## src/rtl/warp_state_pkg.sv

```systemverilog
// Shared types for the warp state controller.
// Holds the FSM states, the arbiter grant encoding and the warp-id width helper.
package warp_state_pkg;

    typedef enum logic [1:0] {
        IDLE = 2'd0,
        RUN  = 2'd1,
        DONE = 2'd2
    } state_e;

    typedef enum logic {
        GRANT_SPAWN = 1'b0,
        GRANT_TMC   = 1'b1
    } grant_e;

    // Warp-id width, kept at least one bit wide so a port can always be declared.
    function automatic int wid_bits(input int num_warps);
        return (num_warps > 1) ? $clog2(num_warps) : 1;
    endfunction

    localparam int DEFAULT_NUM_WARPS = 4;
    localparam int DEFAULT_WID_BITS  = wid_bits(DEFAULT_NUM_WARPS);

endpackage

```

## src/rtl/warp_state_rr_arb.sv

```systemverilog
// Two-requester round-robin arbiter between warp-spawn and TMC.
// rr_last names the most recent contention winner and only moves on contention.
module warp_state_rr_arb
    import warp_state_pkg::*;
(
    input  logic clk,
    input  logic reset,
    input  logic enable,
    input  logic req_spawn,
    input  logic req_tmc,
    output logic grant_spawn,
    output logic grant_tmc
);

    grant_e rr_last;
    logic   contention;

    assign contention = enable && req_spawn && req_tmc;

    always_comb begin
        grant_spawn = 1'b0;
        grant_tmc   = 1'b0;
        if (contention) begin
            if (rr_last == GRANT_TMC) begin
                grant_spawn = 1'b1;
            end else begin
                grant_tmc = 1'b1;
            end
        end else if (enable) begin
            grant_spawn = req_spawn;
            grant_tmc   = req_tmc;
        end
    end

    // Reset to TMC so spawn wins the very first contention.
    always_ff @(posedge clk or posedge reset) begin
        if (reset) begin
            rr_last <= GRANT_TMC;
        end else if (contention) begin
            rr_last <= grant_spawn ? GRANT_SPAWN : GRANT_TMC;
        end
    end

endmodule

```

## src/rtl/warp_state_ctrl.sv

```systemverilog
// Per-warp activation state, thread masks and scheduler perf counters for one core.
// Sequences IDLE -> RUN -> DONE and applies arbitrated spawn / TMC requests.
module warp_state_ctrl
    import warp_state_pkg::*;
#(
    parameter int NUM_WARPS       = 4,
    parameter int NUM_THREADS     = 4,
    parameter int PERF_CTR_BITS   = 44,
    parameter int COMMIT_CNT_BITS = 3,
    parameter int WID_BITS        = wid_bits(NUM_WARPS)
) (
    input  logic                               clk,
    input  logic                               reset,
    input  logic                               start,
    input  logic                               wspawn_valid,
    input  logic [NUM_WARPS-1:0]               wspawn_wmask,
    output logic                               wspawn_ready,
    input  logic                               tmc_valid,
    input  logic [WID_BITS-1:0]                tmc_wid,
    input  logic [NUM_THREADS-1:0]             tmc_tmask,
    output logic                               tmc_ready,
    input  logic                               commit_valid,
    input  logic [COMMIT_CNT_BITS-1:0]         commit_cnt,
    output logic [PERF_CTR_BITS-1:0]           cycles,
    output logic [PERF_CTR_BITS-1:0]           instret,
    output logic [NUM_WARPS-1:0]               active_warps,
    output logic [NUM_WARPS*NUM_THREADS-1:0]   thread_masks,
    output logic                               busy
);

    state_e                             state;
    state_e                             next_state;
    logic [NUM_WARPS-1:0]               next_active;
    logic [NUM_WARPS*NUM_THREADS-1:0]   next_masks;
    logic                               in_run;

    assign in_run = (state == RUN);
    assign busy   = in_run;

    // Requests are only ever granted in RUN, which also excludes the start cycle.
    warp_state_rr_arb u_arb (
        .clk         (clk),
        .reset       (reset),
        .enable      (in_run),
        .req_spawn   (wspawn_valid),
        .req_tmc     (tmc_valid),
        .grant_spawn (wspawn_ready),
        .grant_tmc   (tmc_ready)
    );

    always_comb begin
        next_state  = state;
        next_active = active_warps;
        next_masks  = thread_masks;
        case (state)
            IDLE, DONE: begin
                if (start) begin
                    next_state                  = RUN;
                    next_active                 = '0;
                    next_active[0]              = 1'b1;
                    next_masks                  = '0;
                    next_masks[NUM_THREADS-1:0] = '1;
                end
            end
            RUN: begin
                if (wspawn_ready) begin
                    for (int w = 0; w < NUM_WARPS; w++) begin
                        if (wspawn_wmask[w] && !active_warps[w]) begin
                            next_active[w]                            = 1'b1;
                            next_masks[w*NUM_THREADS +: NUM_THREADS]  = NUM_THREADS'(1);
                        end
                    end
                end
                // TMC to an inactive warp is accepted but leaves state untouched.
                if (tmc_ready) begin
                    for (int w = 0; w < NUM_WARPS; w++) begin
                        if ((WID_BITS'(w) == tmc_wid) && active_warps[w]) begin
                            if (tmc_tmask != '0) begin
                                next_masks[w*NUM_THREADS +: NUM_THREADS] = tmc_tmask;
                            end else begin
                                next_active[w]                           = 1'b0;
                                next_masks[w*NUM_THREADS +: NUM_THREADS] = '0;
                            end
                        end
                    end
                end
                if (next_active == '0) begin
                    next_state = DONE;
                end
            end
            default: begin
                next_state = IDLE;
            end
        endcase
    end

    always_ff @(posedge clk or posedge reset) begin
        if (reset) begin
            state        <= IDLE;
            active_warps <= '0;
            thread_masks <= '0;
        end else begin
            state        <= next_state;
            active_warps <= next_active;
            thread_masks <= next_masks;
        end
    end

    // Counters wrap freely; cycles survives restarts, instret counts in every state.
    always_ff @(posedge clk or posedge reset) begin
        if (reset) begin
            cycles  <= '0;
            instret <= '0;
        end else begin
            if (in_run) begin
                cycles <= cycles + 1'b1;
            end
            if (commit_valid) begin
                instret <= instret + {{(PERF_CTR_BITS-COMMIT_CNT_BITS){1'b0}}, commit_cnt};
            end
        end
    end

endmodule

```

## config.mk

```make
export PLATFORM = ihp-sg13g2
export DESIGN_NAME = warp_state_ctrl
export DESIGN_NICKNAME = d
export VERILOG_FILES = /design/src/rtl/warp_state_pkg.sv /design/src/rtl/warp_state_rr_arb.sv /design/src/rtl/warp_state_ctrl.sv
export SDC_FILE = /design/constraint.sdc
export NUM_CORES = 1
export LEC_CHECK = 0
export BUFFER_PORTS_ARGS = -buffer_cell sg13g2_buf_2
export CAP_MARGIN = 20
export CORE_MARGIN = 17
export CORE_UTILIZATION = 50
export DETAILED_ROUTE_END_ITERATION = 16
export GPL_TIMING_DRIVEN = 1
export MAX_ROUTING_LAYER = Metal4
export PLACE_DENSITY_LB_ADDON = 0.08
export SLEW_MARGIN = 10
export SYNTH_ARGS = -nofsm -noshare
export SYNTH_HDL_FRONTEND = slang
export SYNTH_SLANG_ARGS = --single-unit
```

## constraint.sdc

```tcl
create_clock -name clk -period 5.3 [get_ports clk]
set_input_delay 0.53 -clock clk [delete_from_list [all_inputs] [get_ports clk]]
set_output_delay 0.53 -clock clk [all_outputs]
set_load 0.01 [all_outputs]
```

* Word-level counts from Yosys, hierarchy flattened
Index checks and enable logic that the tools add are counted.
** Word-level totals
- Output and inout bits :: 111
- Bits in registers :: 111
- Word-level logic and storage cells :: 77
- Bits of input ports :: 19
** Operators by class
- $add $sub $neg :: 2
- Multiplexer cells :: 40
- Reductions and logical operators :: 22
- Eq/ne operators :: 7
** Operators with widths (count)
- $mux 4 :: 13
- $mux 16 :: 3
- $add 44x1->44 const B :: 1
- $add 44x3->44 :: 1
- $pmux 16 s2 :: 1
- $mux 1 :: 19
- $logic_and 1x1->1 :: 10
- $pmux 4 s2 :: 1
- $eq 2x2->1 const A :: 2
- $logic_not 1->1 :: 4
- $logic_not 2->1 :: 2
- $logic_not 4->1 :: 1
- $mux 2 :: 2
- $ne 2x2->1 const B :: 2
- $pmux 2 s2 :: 1
- $reduce_and 2->1 :: 2
- $reduce_bool 4->1 :: 1
- $eq 1x2->1 const A :: 1
- $eq 2x1->1 const B :: 1
- $eq 2x2->1 const B :: 1
- $reduce_bool 2->1 :: 1
- $reduce_or 2->1 :: 1

* Logic depth before layout (Yosys ltp)
Gate-level depths: netlist of the first run.
- Depth in word-level cells :: 12
- Mapped depth :: 10
- Mapped depth without buffers :: 7

* By module
A second synthesis of the first run with hierarchy kept.
** Second synthesis, totals
- Cell total of the unflattened synthesis :: 489
- Area total of the unflattened synthesis :: 9411.0 um2
** By module, submodules not included
- warp_state_ctrl :: area an instance 9294.9 um2, seq. area each 5388.8 um2, cells each 480, instances 1
- warp_state_rr_arb :: area an instance 116.1 um2, seq. area each 49.0 um2, cells each 9, instances 1

* Least setup slack after synthesis of the first run
Ideal clock, no wire load.
- Path type :: input port to flip-flop
- Start :: input commit_cnt[0]
- End :: register instret[21]
- Setup slack :: 3.618 ns
- Stages on the path :: 7
- Required time :: 5.176 ns
- Buffers on the path :: 1
- Data arrival time :: 1.558 ns
- Library setup time :: 0.124 ns
- Cell sequence :: nand2_1 > a221oi_1 > and4_1 > buf_4 > nand4_1 > nor3_1 > xor2_1
** Between the ends
- Word-level cells in the longest chain between the ends :: 1
** Ends and longest elaborated chain
- start: declaration :: line warp_state_ctrl.sv:23 : input logic [COMMIT_CNT_BITS-1:0] commit_cnt,
- $add 44x3->44 :: line warp_state_ctrl.sv:119 : instret <= instret + {{(PERF_CTR_BITS-COMMIT_CNT_BITS){1'b0}}, commit_cnt};
- end signal: assignment :: line warp_state_ctrl.sv:119
- end: declaration :: line warp_state_ctrl.sv:25 : output logic [PERF_CTR_BITS-1:0] instret,
Every way passes these cells.
A chain may end at the register's enable or synchronous reset.

* Final worst setup path of the first run
- Start :: register state[0]
- End :: register cycles[43]
** Between the ends
- Word-level cells in the longest chain between the ends :: 1
** Ends and longest elaborated chain
- start: declaration :: line warp_state_ctrl.sv:31 : state_e state;
- start signal: assignment :: line warp_state_ctrl.sv:103 : state <= next_state;
- $eq 2x1->1 :: line warp_state_ctrl.sv:37 : assign in_run = (state == RUN);
- end signal: assignment :: line warp_state_ctrl.sv:116 : cycles <= cycles + 1'b1;
- end: declaration :: line warp_state_ctrl.sv:24 : output logic [PERF_CTR_BITS-1:0] cycles,
Every way passes these cells.

==> flow_metrics.tcl, run 1 <==
set metrics [dict create \
    grt_first_pass_wirelength_mm 26.3 \
    hold_path_class "flop to flop" \
    antenna-diode-count 0 \
    max_stage_delay_ns 0.44 \
    syn_to_final_growth_pct 16.2 \
    total_global_route_track_usage_pct 10.7 \
    critical_path_endpoint_category "flop" \
    cpMaxStageDelayCell "sg13g2_nand4_1" \
    setup-violations-final 0 \
    crit_path_cell_trace "nand2b_2 > nor4_2 > nand4_1 > nor4_2 > nand4_1 > xnor2_1" \
    antenna_violations_before_repair 0 \
    hold_violations 0 \
    fill_cells 931 \
    final_hold_slack_ns 0.281 \
    n_tap_cell 0 \
    multiInputGateArea_mm2 0.00355 \
    area.sequential_mm2 0.00544 \
    cts-buffers-inserted 17 \
    drtAntennaViolNets 0 \
    syn_inst 485 \
    worstHoldPathCells 1 \
    die_h_um 171 \
    cts-htree-levels 4 \
    worstMarginPinSlew_ns 0.406 \
    synthesis.nets 504 \
    outcome "finished with violations" \
    via_per_inst 5.92 \
    layout_setup_ws_ns 3.42 \
    hold_crit_endpoint "instret[43]" \
    clock_sinks 111 \
    die_area_mm2 0.0291 \
    cts_max_path_buffers 2 \
    drc_errors 0 \
    fmax_mhz 533 \
    synth_largest_area_cell "sg13g2_dfrbpq_1" \
    setup_repair_after_global_routing_missed_its_margin "false" \
    failed_checks "fanout limit" \
    core-area_mm2 0.0180 \
    worstReg2RegStart "state[0]" \
    clock-skew-final_ns 0.00718 \
    most_frequently_used_flop_master_after_synthesis "sg13g2_dfrbpq_1" \
    drt-initial-drc-count 118 \
    critical_path_buf_inv_count 0 \
    synthMostInstantiatedCell "sg13g2_dfrbpq_1" \
    synth_sequential_area_ratio_pct 58.3 \
    io-pin-count 130 \
    buffer_count_from_post_cts_setup_fixing 0 \
    finalCritPeriodShare_pct 35.4 \
    ys_top_cells_by_count "sg13g2_dfrbpq_1, sg13g2_xnor2_1, sg13g2_nand2_1" \
    crit_fanout 6 \
    critical_path.top_delay_family "simple AND/OR/NAND/NOR gates" \
    initial_utilization_pct 51.8 \
    timing.setup.tns_ns 0 \
    final_layout_size_suffix_gt1_share_pct 23.7 \
    reg_to_reg_endpoint "cycles[43]" \
    drv_slew 0 \
    ys_top_cells_by_area "sg13g2_dfrbpq_1, sg13g2_xnor2_1, sg13g2_nand2_1, sg13g2_xor2_1, sg13g2_nand4_1" \
    wl_metal2_mm 9.05 \
    synth.ff_latch_count 111 \
    final_nets 649 \
    vias_in_the_first_global_route 4047 \
    worst_skew_pair.late_latency_ns 0.34 \
    detail_route.wl_per_cell_um 26.1 \
    r2r.worst_path.cells 6 \
    grt-ovfl-total 0 \
    hp-start "instret[43]" \
    worst_ir_drop_vdd_uv 2100 \
    worst_setup_hold_path_clk_slew_ns 0.04 \
    drt-pass1-iter-count 4 \
    metal3_wirelength_mm 7.27 \
    critical_path_class "flop to flop" \
    dieWidth_um 171 \
    metal4_routed_wl_um 108 \
    num_vias 3725 \
    gp_routability_congestion 0.671 \
    grt_start_max_net_pins 17 \
    r2r_setup_slack_ns 3.42 \
    fanout_violations 1 \
    wl_mm 16.4 \
    synth_top_area_share_pct 58.3 \
    data_required_time_at_the_worst_endpoint_ns 5.52 \
    postCtsResizedCells 0 \
    cp-start-kind "flop" \
    netlist-cell-type-count 30 \
    post_layout_min_period_ns 1.88 \
    power.density_mw_per_mm2 188 \
    post_dp_hpwl_mm 12.8 \
    cts_root_buffer "sg13g2_buf_4" \
    tritoncts "done" \
    floorplan.rows 35 \
    leakage_uw 0.513 \
    port_buffers 129 \
    post_synth_instance_area_mm2 0.00934 \
    setup_slack_placement_ns 3.36 \
    drv_cap 0 \
    synthesis.yosys.warnings 1 \
    worstPathArrival_ns 2.10 \
    syn_avg_cell_area_um2 19.2 \
    cts_hold_repair.buffers 0 \
    relSlewSlack_pct 83.8 \
]
-- sequential cells by signal, indices dropped and copies added (netlist names) --
register	cells
cycles	44
instret	44
thread_masks	16
active_warps	4
state	2
u_arb.rr_last	1
-- kinds of logic after synthesis --
logic type	share of synthesized area [%]
xor+xnor	14.1
mux	0.194
flops	58.3
buf+inv	3.67
compound gates	3.46
simple gates	20.3
-- power breakdown --
| part | internal [uW] | switching (uW) |
|---|---|---|
| clock network | 228 | 193 |
| registers | 1290 | 69.3 |
| logic | 127 | 129 |
-- cells in the final DEF (no fill, tap or decap), drive strengths merged --
cell and instances:
nand2b 5, nor2b 4, o21ai 20, nor4 6, a221oi 1, a21oi 9, nand3 30, dfrbpq 111
xor2 22, and3 10, or4 2, a22oi 3, xnor2 69, and2 14, a21o 1, or3 2
mux2 1, nor3 15, nand2 52, buf 170, or2 4, nor2 20, inv 21, and4 11
nand4 26
-- per-stage QoR --
stage	instance area, um2	power (uW)	utilization (%)	cells
2_1_floorplan	9340	1500	-	485
3_3_place_gp	10400	1620	57.9	611
3_5_place_dp	10400	1630	57.9	611
4_1_cts	10800	2060	60.1	629
5_1_grt	10800	2110	60.1	629
6_report	10800	2040	60.1	629
-- area by class of cell --
class	instances	area share, %
flip-flops and latches	111	50.2
multi-input cells	327	32.8
repair buffers	153	12.4
clock buffers	17	3.61
inverters	20	1.00
clock inverters	1	0.0502
-- routing by layer --
metal | vias up | global-route usage, % | part of all wire [%]
Metal1 | 2001 | - | -
Metal2 | 1699 | 19.1 | 55
Metal3 | 25 | 12.4 | 44
Metal4 | 0 | 0 | 0.66
Metal5 | - | - | 0
-- worst max path at each step --
stage,start,end,cells past startpoint
6_report,state[0],cycles[43],6
3_5_place_dp,commit_cnt[0],instret[33],8
2_1_floorplan,reset,active_warps[0],1
5_1_grt,state[0],cycles[43],6
3_3_place_gp,commit_cnt[0],instret[33],8
4_1_cts,state[0],cycles[43],6
No activity file was read; power rests on OpenSTA's default activity.
==> run 2: changes to the inputs <==
CORE_UTILIZATION = 49   (was 50)
clock period = 1.6 ns   (was 5.3 ns; I/O delays follow)
==> run 2 against run 1 <==
The flow still finishes with violations (fanout limit); non-clock buffer count increased by 17; worst hold slack got worse by 0.25 ns; final cell count increased by 2.7%; largest power group unchanged; register-to-register slack lost 3.3 ns; routed wire length grew 2.4%; power rose to 3.3 times the previous value; setup slack got worse by 3.3 ns; clock skew rose by 0.0016 ns; combinational power grew to 3.5 times the previous value; final area increased by 1.6%; highest routed layer unchanged.
==> flow_metrics.tcl, run 2 (same netlist as run 1, synthesis figures left out) <==
set metrics [dict create \
    switching_share_pct 19.2 \
    worstPathArrival_ns 1.70 \
    crit_fanout 4 \
    hold_path_class "input port to flop" \
    biggestRegsByFlops "cycles x44, instret x44, thread_masks x16" \
    floorplan.rows 36 \
    mostFrequentLayoutCells "sg13g2_buf_2, sg13g2_dfrbpq_1, sg13g2_xnor2_1" \
    power.switching_uw 1300 \
    critical_path.top_delay_family "simple AND/OR/NAND/NOR gates" \
    cpMaxStageDelayCell "sg13g2_dfrbpq_1" \
    critical_path_buf_inv_count 1 \
    clock_sinks 111 \
    combinationalPowerShare_pct 13.2 \
    core-area_mm2 0.0187 \
    power.density_mw_per_mm2 614 \
    final_layout_size_suffix_gt1_share_pct 24.3 \
    tritoncts "done" \
    crit_path_cell_trace "nand2_1 > nor4_2 > nand4_1 > buf_4 > nor4_2 > nand4_1 > xnor2_1" \
    power.clock.fraction_pct 20.6 \
    final_hold_slack_ns 0.0267 \
    r2r.worst_path.cells 7 \
    total_global_route_track_usage_pct 10.7 \
    setup-violations-final 0 \
    finalPower_uw 6760 \
    cts_hold_repair.buffers 0 \
    worst_setup_hold_path_clk_slew_ns 0.04 \
    power.internal_uw 5470 \
    drt-pass1-iter-count 4 \
    worst_skew_pair.late_latency_ns 0.33 \
    finalCritPeriodShare_pct 92.4 \
    post_dp_hpwl_mm 13.4 \
    cp-start-kind "flop" \
    grt_start_max_net_pins 17 \
    syn_to_final_growth_pct 18.0 \
    multiInputGateArea_mm2 0.00358 \
    grt-ovfl-total 0 \
    gp_routability_congestion 0.642 \
    relSlewSlack_pct 90.0 \
    drtAntennaViolNets 0 \
    hp-start "commit_cnt[0]" \
    dieWidth_um 172 \
    drt-initial-drc-count 159 \
    drv_slew 0 \
    data_required_time_at_the_worst_endpoint_ns 1.82 \
    io-pin-count 130 \
    worstHoldPathCells 3 \
    area.sequential_mm2 0.00544 \
    worst_setup_path_startpoint "cycles[1]" \
    critical_path_endpoint_category "flop" \
    fill_cells 1008 \
    cts_max_path_buffers 2 \
    cts_root_buffer "sg13g2_buf_4" \
    antenna_violations_before_repair 0 \
    wl_mm 16.8 \
    critical_path_class "flop to flop" \
    fanout_violations 1 \
    die_h_um 172 \
    n_tap_cell 0 \
    grt_first_pass_wirelength_mm 26.3 \
    leakage_uw 0.537 \
    vias_in_the_first_global_route 3985 \
    cts-buffers-inserted 17 \
    die_area_mm2 0.0296 \
    worstMarginPinSlew_ns 0.251 \
    clock-skew-final_ns 0.00877 \
    initial_utilization_pct 50.0 \
    worst_ir_drop_vdd_uv 7530 \
    via_per_inst 5.88 \
    critical_path_cell_count 7 \
    fmax_mhz 677 \
    worstReg2RegStart "cycles[1]" \
    seqPwrFrac_pct 66.2 \
    port_buffers 129 \
    max_stage_delay_ns 0.22 \
    outcome "finished with violations" \
    final_nets 666 \
    hold_violations 0 \
    antenna-diode-count 0 \
    drv_cap 0 \
    utilization_of_the_core_after_routing_pct 58.9 \
    commonest_non_fill_non_tap_cell_in_the_layout "sg13g2_buf_2" \
    timing.setup.tns_ns 0 \
    post_layout_min_period_ns 1.48 \
    failed_checks "fanout limit" \
    detail_route.wl_per_cell_um 26.0 \
    cts-htree-levels 4 \
    num_vias 3800 \
    drc_errors 0 \
]
[run 2: cell count changes in the layout (fill, tap and decap cells not counted), sizes merged]
cell / before / now
buf: 170 / 187
[run 2: final timing paths]
path | to | slack, ns
worst max-delay path | cycles[43] | 0.12
worst min-delay path | instret[0] | 0.03
worst max register to register | cycles[43] | 0.12
worst min register to register | instret[43] | 0.28
max in group asynchronous | thread_masks[9] | 1.01
min in group asynchronous | cycles[28] | 0.10
[run 2: stage by stage]
step | instance area (um2) | worst slack, ns | std cells
after floorplan | 9340 | 0.184 | 485
after global placement | 10600 | 0.112 | 627
after detailed placement | 10600 | 0.0275 | 627
after CTS | 11000 | 0.0310 | 645
after global routing | 11000 | -0.0213 | 646
final | 11000 | 0.122 | 646
[run 2: power by group through the flow]
| stage | Combinational, uW | Sequential [uW] | Clock, uW |
|---|---|---|---|
| finish | 891 | 4480 | 1390 |
| global placement | 885 | 4510 | 0 |
| global route | 989 | 4520 | 1530 |
| CTS | 906 | 4480 | 1430 |
| detailed placement | 903 | 4530 | 0 |
| floorplan | 384 | 4570 | 0 |
[run 2: cell type report]
class / count / share of cell area [%]
multi-input cells: 327 / 32.5
flip-flops and latches: 111 / 49.4
clock buffers: 17 / 3.56
clock inverters: 1 / 0.0494
repair buffers: 170 / 13.5
inverters: 20 / 1.01
[run 2: worst register-to-register path, delay by kind of cell (launching register included)]
kind | cells | stage delay, ns
xor+xnor | 1 | 0.11
flops | 1 | 0.22
simple gates | 5 | 0.91
buf+inv | 1 | 0.12
[run 2: layer usage]
| layer | global-route usage [%] | routed length, um |
|---|---|---|
| Metal3 | 12.1 | 7380 |
| Metal4 | 0 | 97 |
| Metal5 | - | 0 |
| Metal2 | 19.5 | 9330 |
[run 2: repair_timing]
action,in CTS,in global routing
setup buffers,0,1
gates resized for setup,0,3
endpoints found under the setup margin,0,18
==> run 3: changes to the inputs <==
CORE_UTILIZATION = 45   (was 49)
==> run 3 against run 2 <==
The run still ends with fanout limit unresolved; largest power group unchanged; non-clock buffer count fell by 1; combinational power is 3.0% lower; highest routed layer unchanged; die area up 7.1%; largest cell class unchanged; first-iteration DRC count grew 14%.
==> flow_metrics.tcl, run 3 (same netlist as run 1, synthesis figures left out) <==
set metrics [dict create \
    failed_checks "fanout limit" \
    crit_path_cell_trace "and4_1 > and4_1 > and3_1 > buf_2 > buf_1 > nand3_1 > xnor2_1" \
    detail_route.wl_per_cell_um 26.7 \
    final_nets 665 \
    hold_violations 0 \
    cpMaxStageDelayCell "sg13g2_dfrbpq_1" \
    utilization_of_the_core_after_routing_pct 56.4 \
    dp.cells 627 \
    max_stage_delay_ns 0.24 \
    fanout_violations 1 \
    biggestRegsByFlops "cycles x44, instret x44, thread_masks x16" \
    cts_max_path_buffers 2 \
    hold_path_class "input port to flop" \
    cts_hold_repair.buffers 0 \
    hp-start "commit_cnt[0]" \
    worstReg2RegStart "instret[12]" \
    timing.critical_path.mode_cell "sg13g2_and4_1" \
    critical_path_endpoint_category "flop" \
    critical_path.top_delay_family "simple AND/OR/NAND/NOR gates" \
    reg_to_reg_endpoint "instret[27]" \
    relSlewSlack_pct 88.3 \
    cts-buffers-inserted 17 \
    outcome "finished with violations" \
    buffer_count_from_post_cts_setup_fixing 0 \
    cts_root_buffer "sg13g2_buf_8" \
    clock-skew-final_ns 0.00906 \
    metal3_wirelength_mm 7.80 \
    initial_utilization_pct 46.5 \
    grt_first_pass_wirelength_mm 27.1 \
    drc_errors 0 \
    tritoncts "done" \
    io-pin-count 130 \
    setup-violations-final 0 \
    num_vias 3781 \
    post_layout_min_period_ns 1.46 \
    timing.setup.tns_ns 0 \
    via_per_inst 5.86 \
    instances_no_fill 645 \
    vias_in_the_first_global_route 4126 \
    grt_start_max_net_pins 17 \
    post_dp_hpwl_mm 13.7 \
    worstPathArrival_ns 1.63 \
    grt-ovfl-total 0 \
    critical_path_class "flop to flop" \
    die_area_mm2 0.0317 \
    antenna_violations_before_repair 0 \
    clock_sinks 111 \
    drv_cap 0 \
    core-area_mm2 0.0201 \
    setup_repair_after_global_routing_missed_its_margin "false" \
    wl_mm 17.2 \
    gp_routability_congestion 0.680 \
    drtAntennaViolNets 0 \
    total_global_route_track_usage_pct 10.3 \
    finalCritPeriodShare_pct 91.2 \
    hold_crit_endpoint "instret[0]" \
    worst_setup_hold_path_clk_slew_ns 0.03 \
    mostFrequentLayoutCells "sg13g2_buf_2, sg13g2_dfrbpq_1, sg13g2_xnor2_1" \
    wl_metal2_mm 9.32 \
    worst_skew_pair.late_latency_ns 0.30 \
    data_required_time_at_the_worst_endpoint_ns 1.78 \
    drv_slew 0 \
    dieWidth_um 178 \
    r2r.worst_path.cells 7 \
    n_tap_cell 0 \
    cp-start-kind "flop" \
    cts-htree-levels 4 \
    worstMarginPinSlew_ns 0.294 \
    power.density_mw_per_mm2 673 \
    crit_fanout 7 \
    metal4_routed_wl_um 101 \
    drt-initial-drc-count 181 \
    port_buffers 129 \
    commonest_non_fill_non_tap_cell_in_the_layout "sg13g2_buf_2" \
    syn_to_final_growth_pct 21.4 \
    critical_path_buf_inv_count 2 \
    leakage_uw 0.616 \
    die_h_um 178 \
    worstHoldPathCells 3 \
    floorplan.rows 37 \
    final_layout_size_suffix_gt1_share_pct 24.0 \
    fmax_mhz 685 \
    worst_ir_drop_vdd_uv 6440 \
    antenna-diode-count 0 \
    drt-pass1-iter-count 4 \
    r2r_setup_slack_ns 0.14 \
]
==> run 3: how the worst max path moves through the flow <==
stage	to	slack, ns	depth (start not counted)	from
after floorplan	cycles[43]	0.18	8	state[1]
after global placement	instret[27]	0.15	7	instret[12]
after detailed placement	instret[41]	0.10	7	instret[12]
after CTS	instret[27]	0.07	7	instret[12]
after global routing	cycles[43]	0.03	7	state[1]
final	instret[27]	0.14	7	instret[12]
==> run 3: timing repair <==
item,4_1_cts,5_1_grt
resized for setup,0,4
endpoints found under the setup margin,0,4
hold endpoints to repair,0,0
==> run 3: where the power goes <==
group	switching (uW)	internal, uW
combinational	437	427
sequential	226	4290
clock	748	1500
total	1410	6210
==> run 3: worst reg2reg max path, stage by stage (launching register included) <==
cell	delay, ns
sg13g2_dfrbpq_1	0.24
sg13g2_and4_1	0.22
sg13g2_and4_1	0.17
sg13g2_and3_1	0.23
sg13g2_buf_2	0.16
sg13g2_buf_1	0.10
sg13g2_nand3_1	0.11
sg13g2_xnor2_1	0.11
==> run 3: stage by stage <==
| stage | worst slack [ns] | hold WS, ns | area [um2] | total power (uW) |
|---|---|---|---|---|
| finish | 0.141 | 0.0688 | 11300 | 7620 |
| CTS | 0.0702 | 0.0487 | 11300 | 7690 |
| global route | 0.0281 | 0.0628 | 11300 | 7900 |
| floorplan | 0.184 | 0.256 | 9340 | 4960 |
| global placement | 0.147 | 0.270 | 10600 | 5410 |
| detailed placement | 0.102 | 0.273 | 10600 | 5430 |
==> run 3: layer usage <==
layer | global-route usage, % | part of all wire (%) | vias up
Metal1 | - | - | 2037
Metal2 | 18.5 | 54 | 1718
Metal3 | 11.9 | 45 | 26
Metal4 | 0 | 0.59 | 0
Metal5 | - | 0 | -
==> run 3: cell type report <==
cell class | count | area [um2]
Inverter | 20 | 111
Fill cell | 1092 | 8740
Sequential cell | 111 | 5440
Clock buffer | 17 | 749
Clock inverter | 1 | 5.44
Timing Repair Buffer | 169 | 1470
Multi-Input combinational cell | 327 | 3560
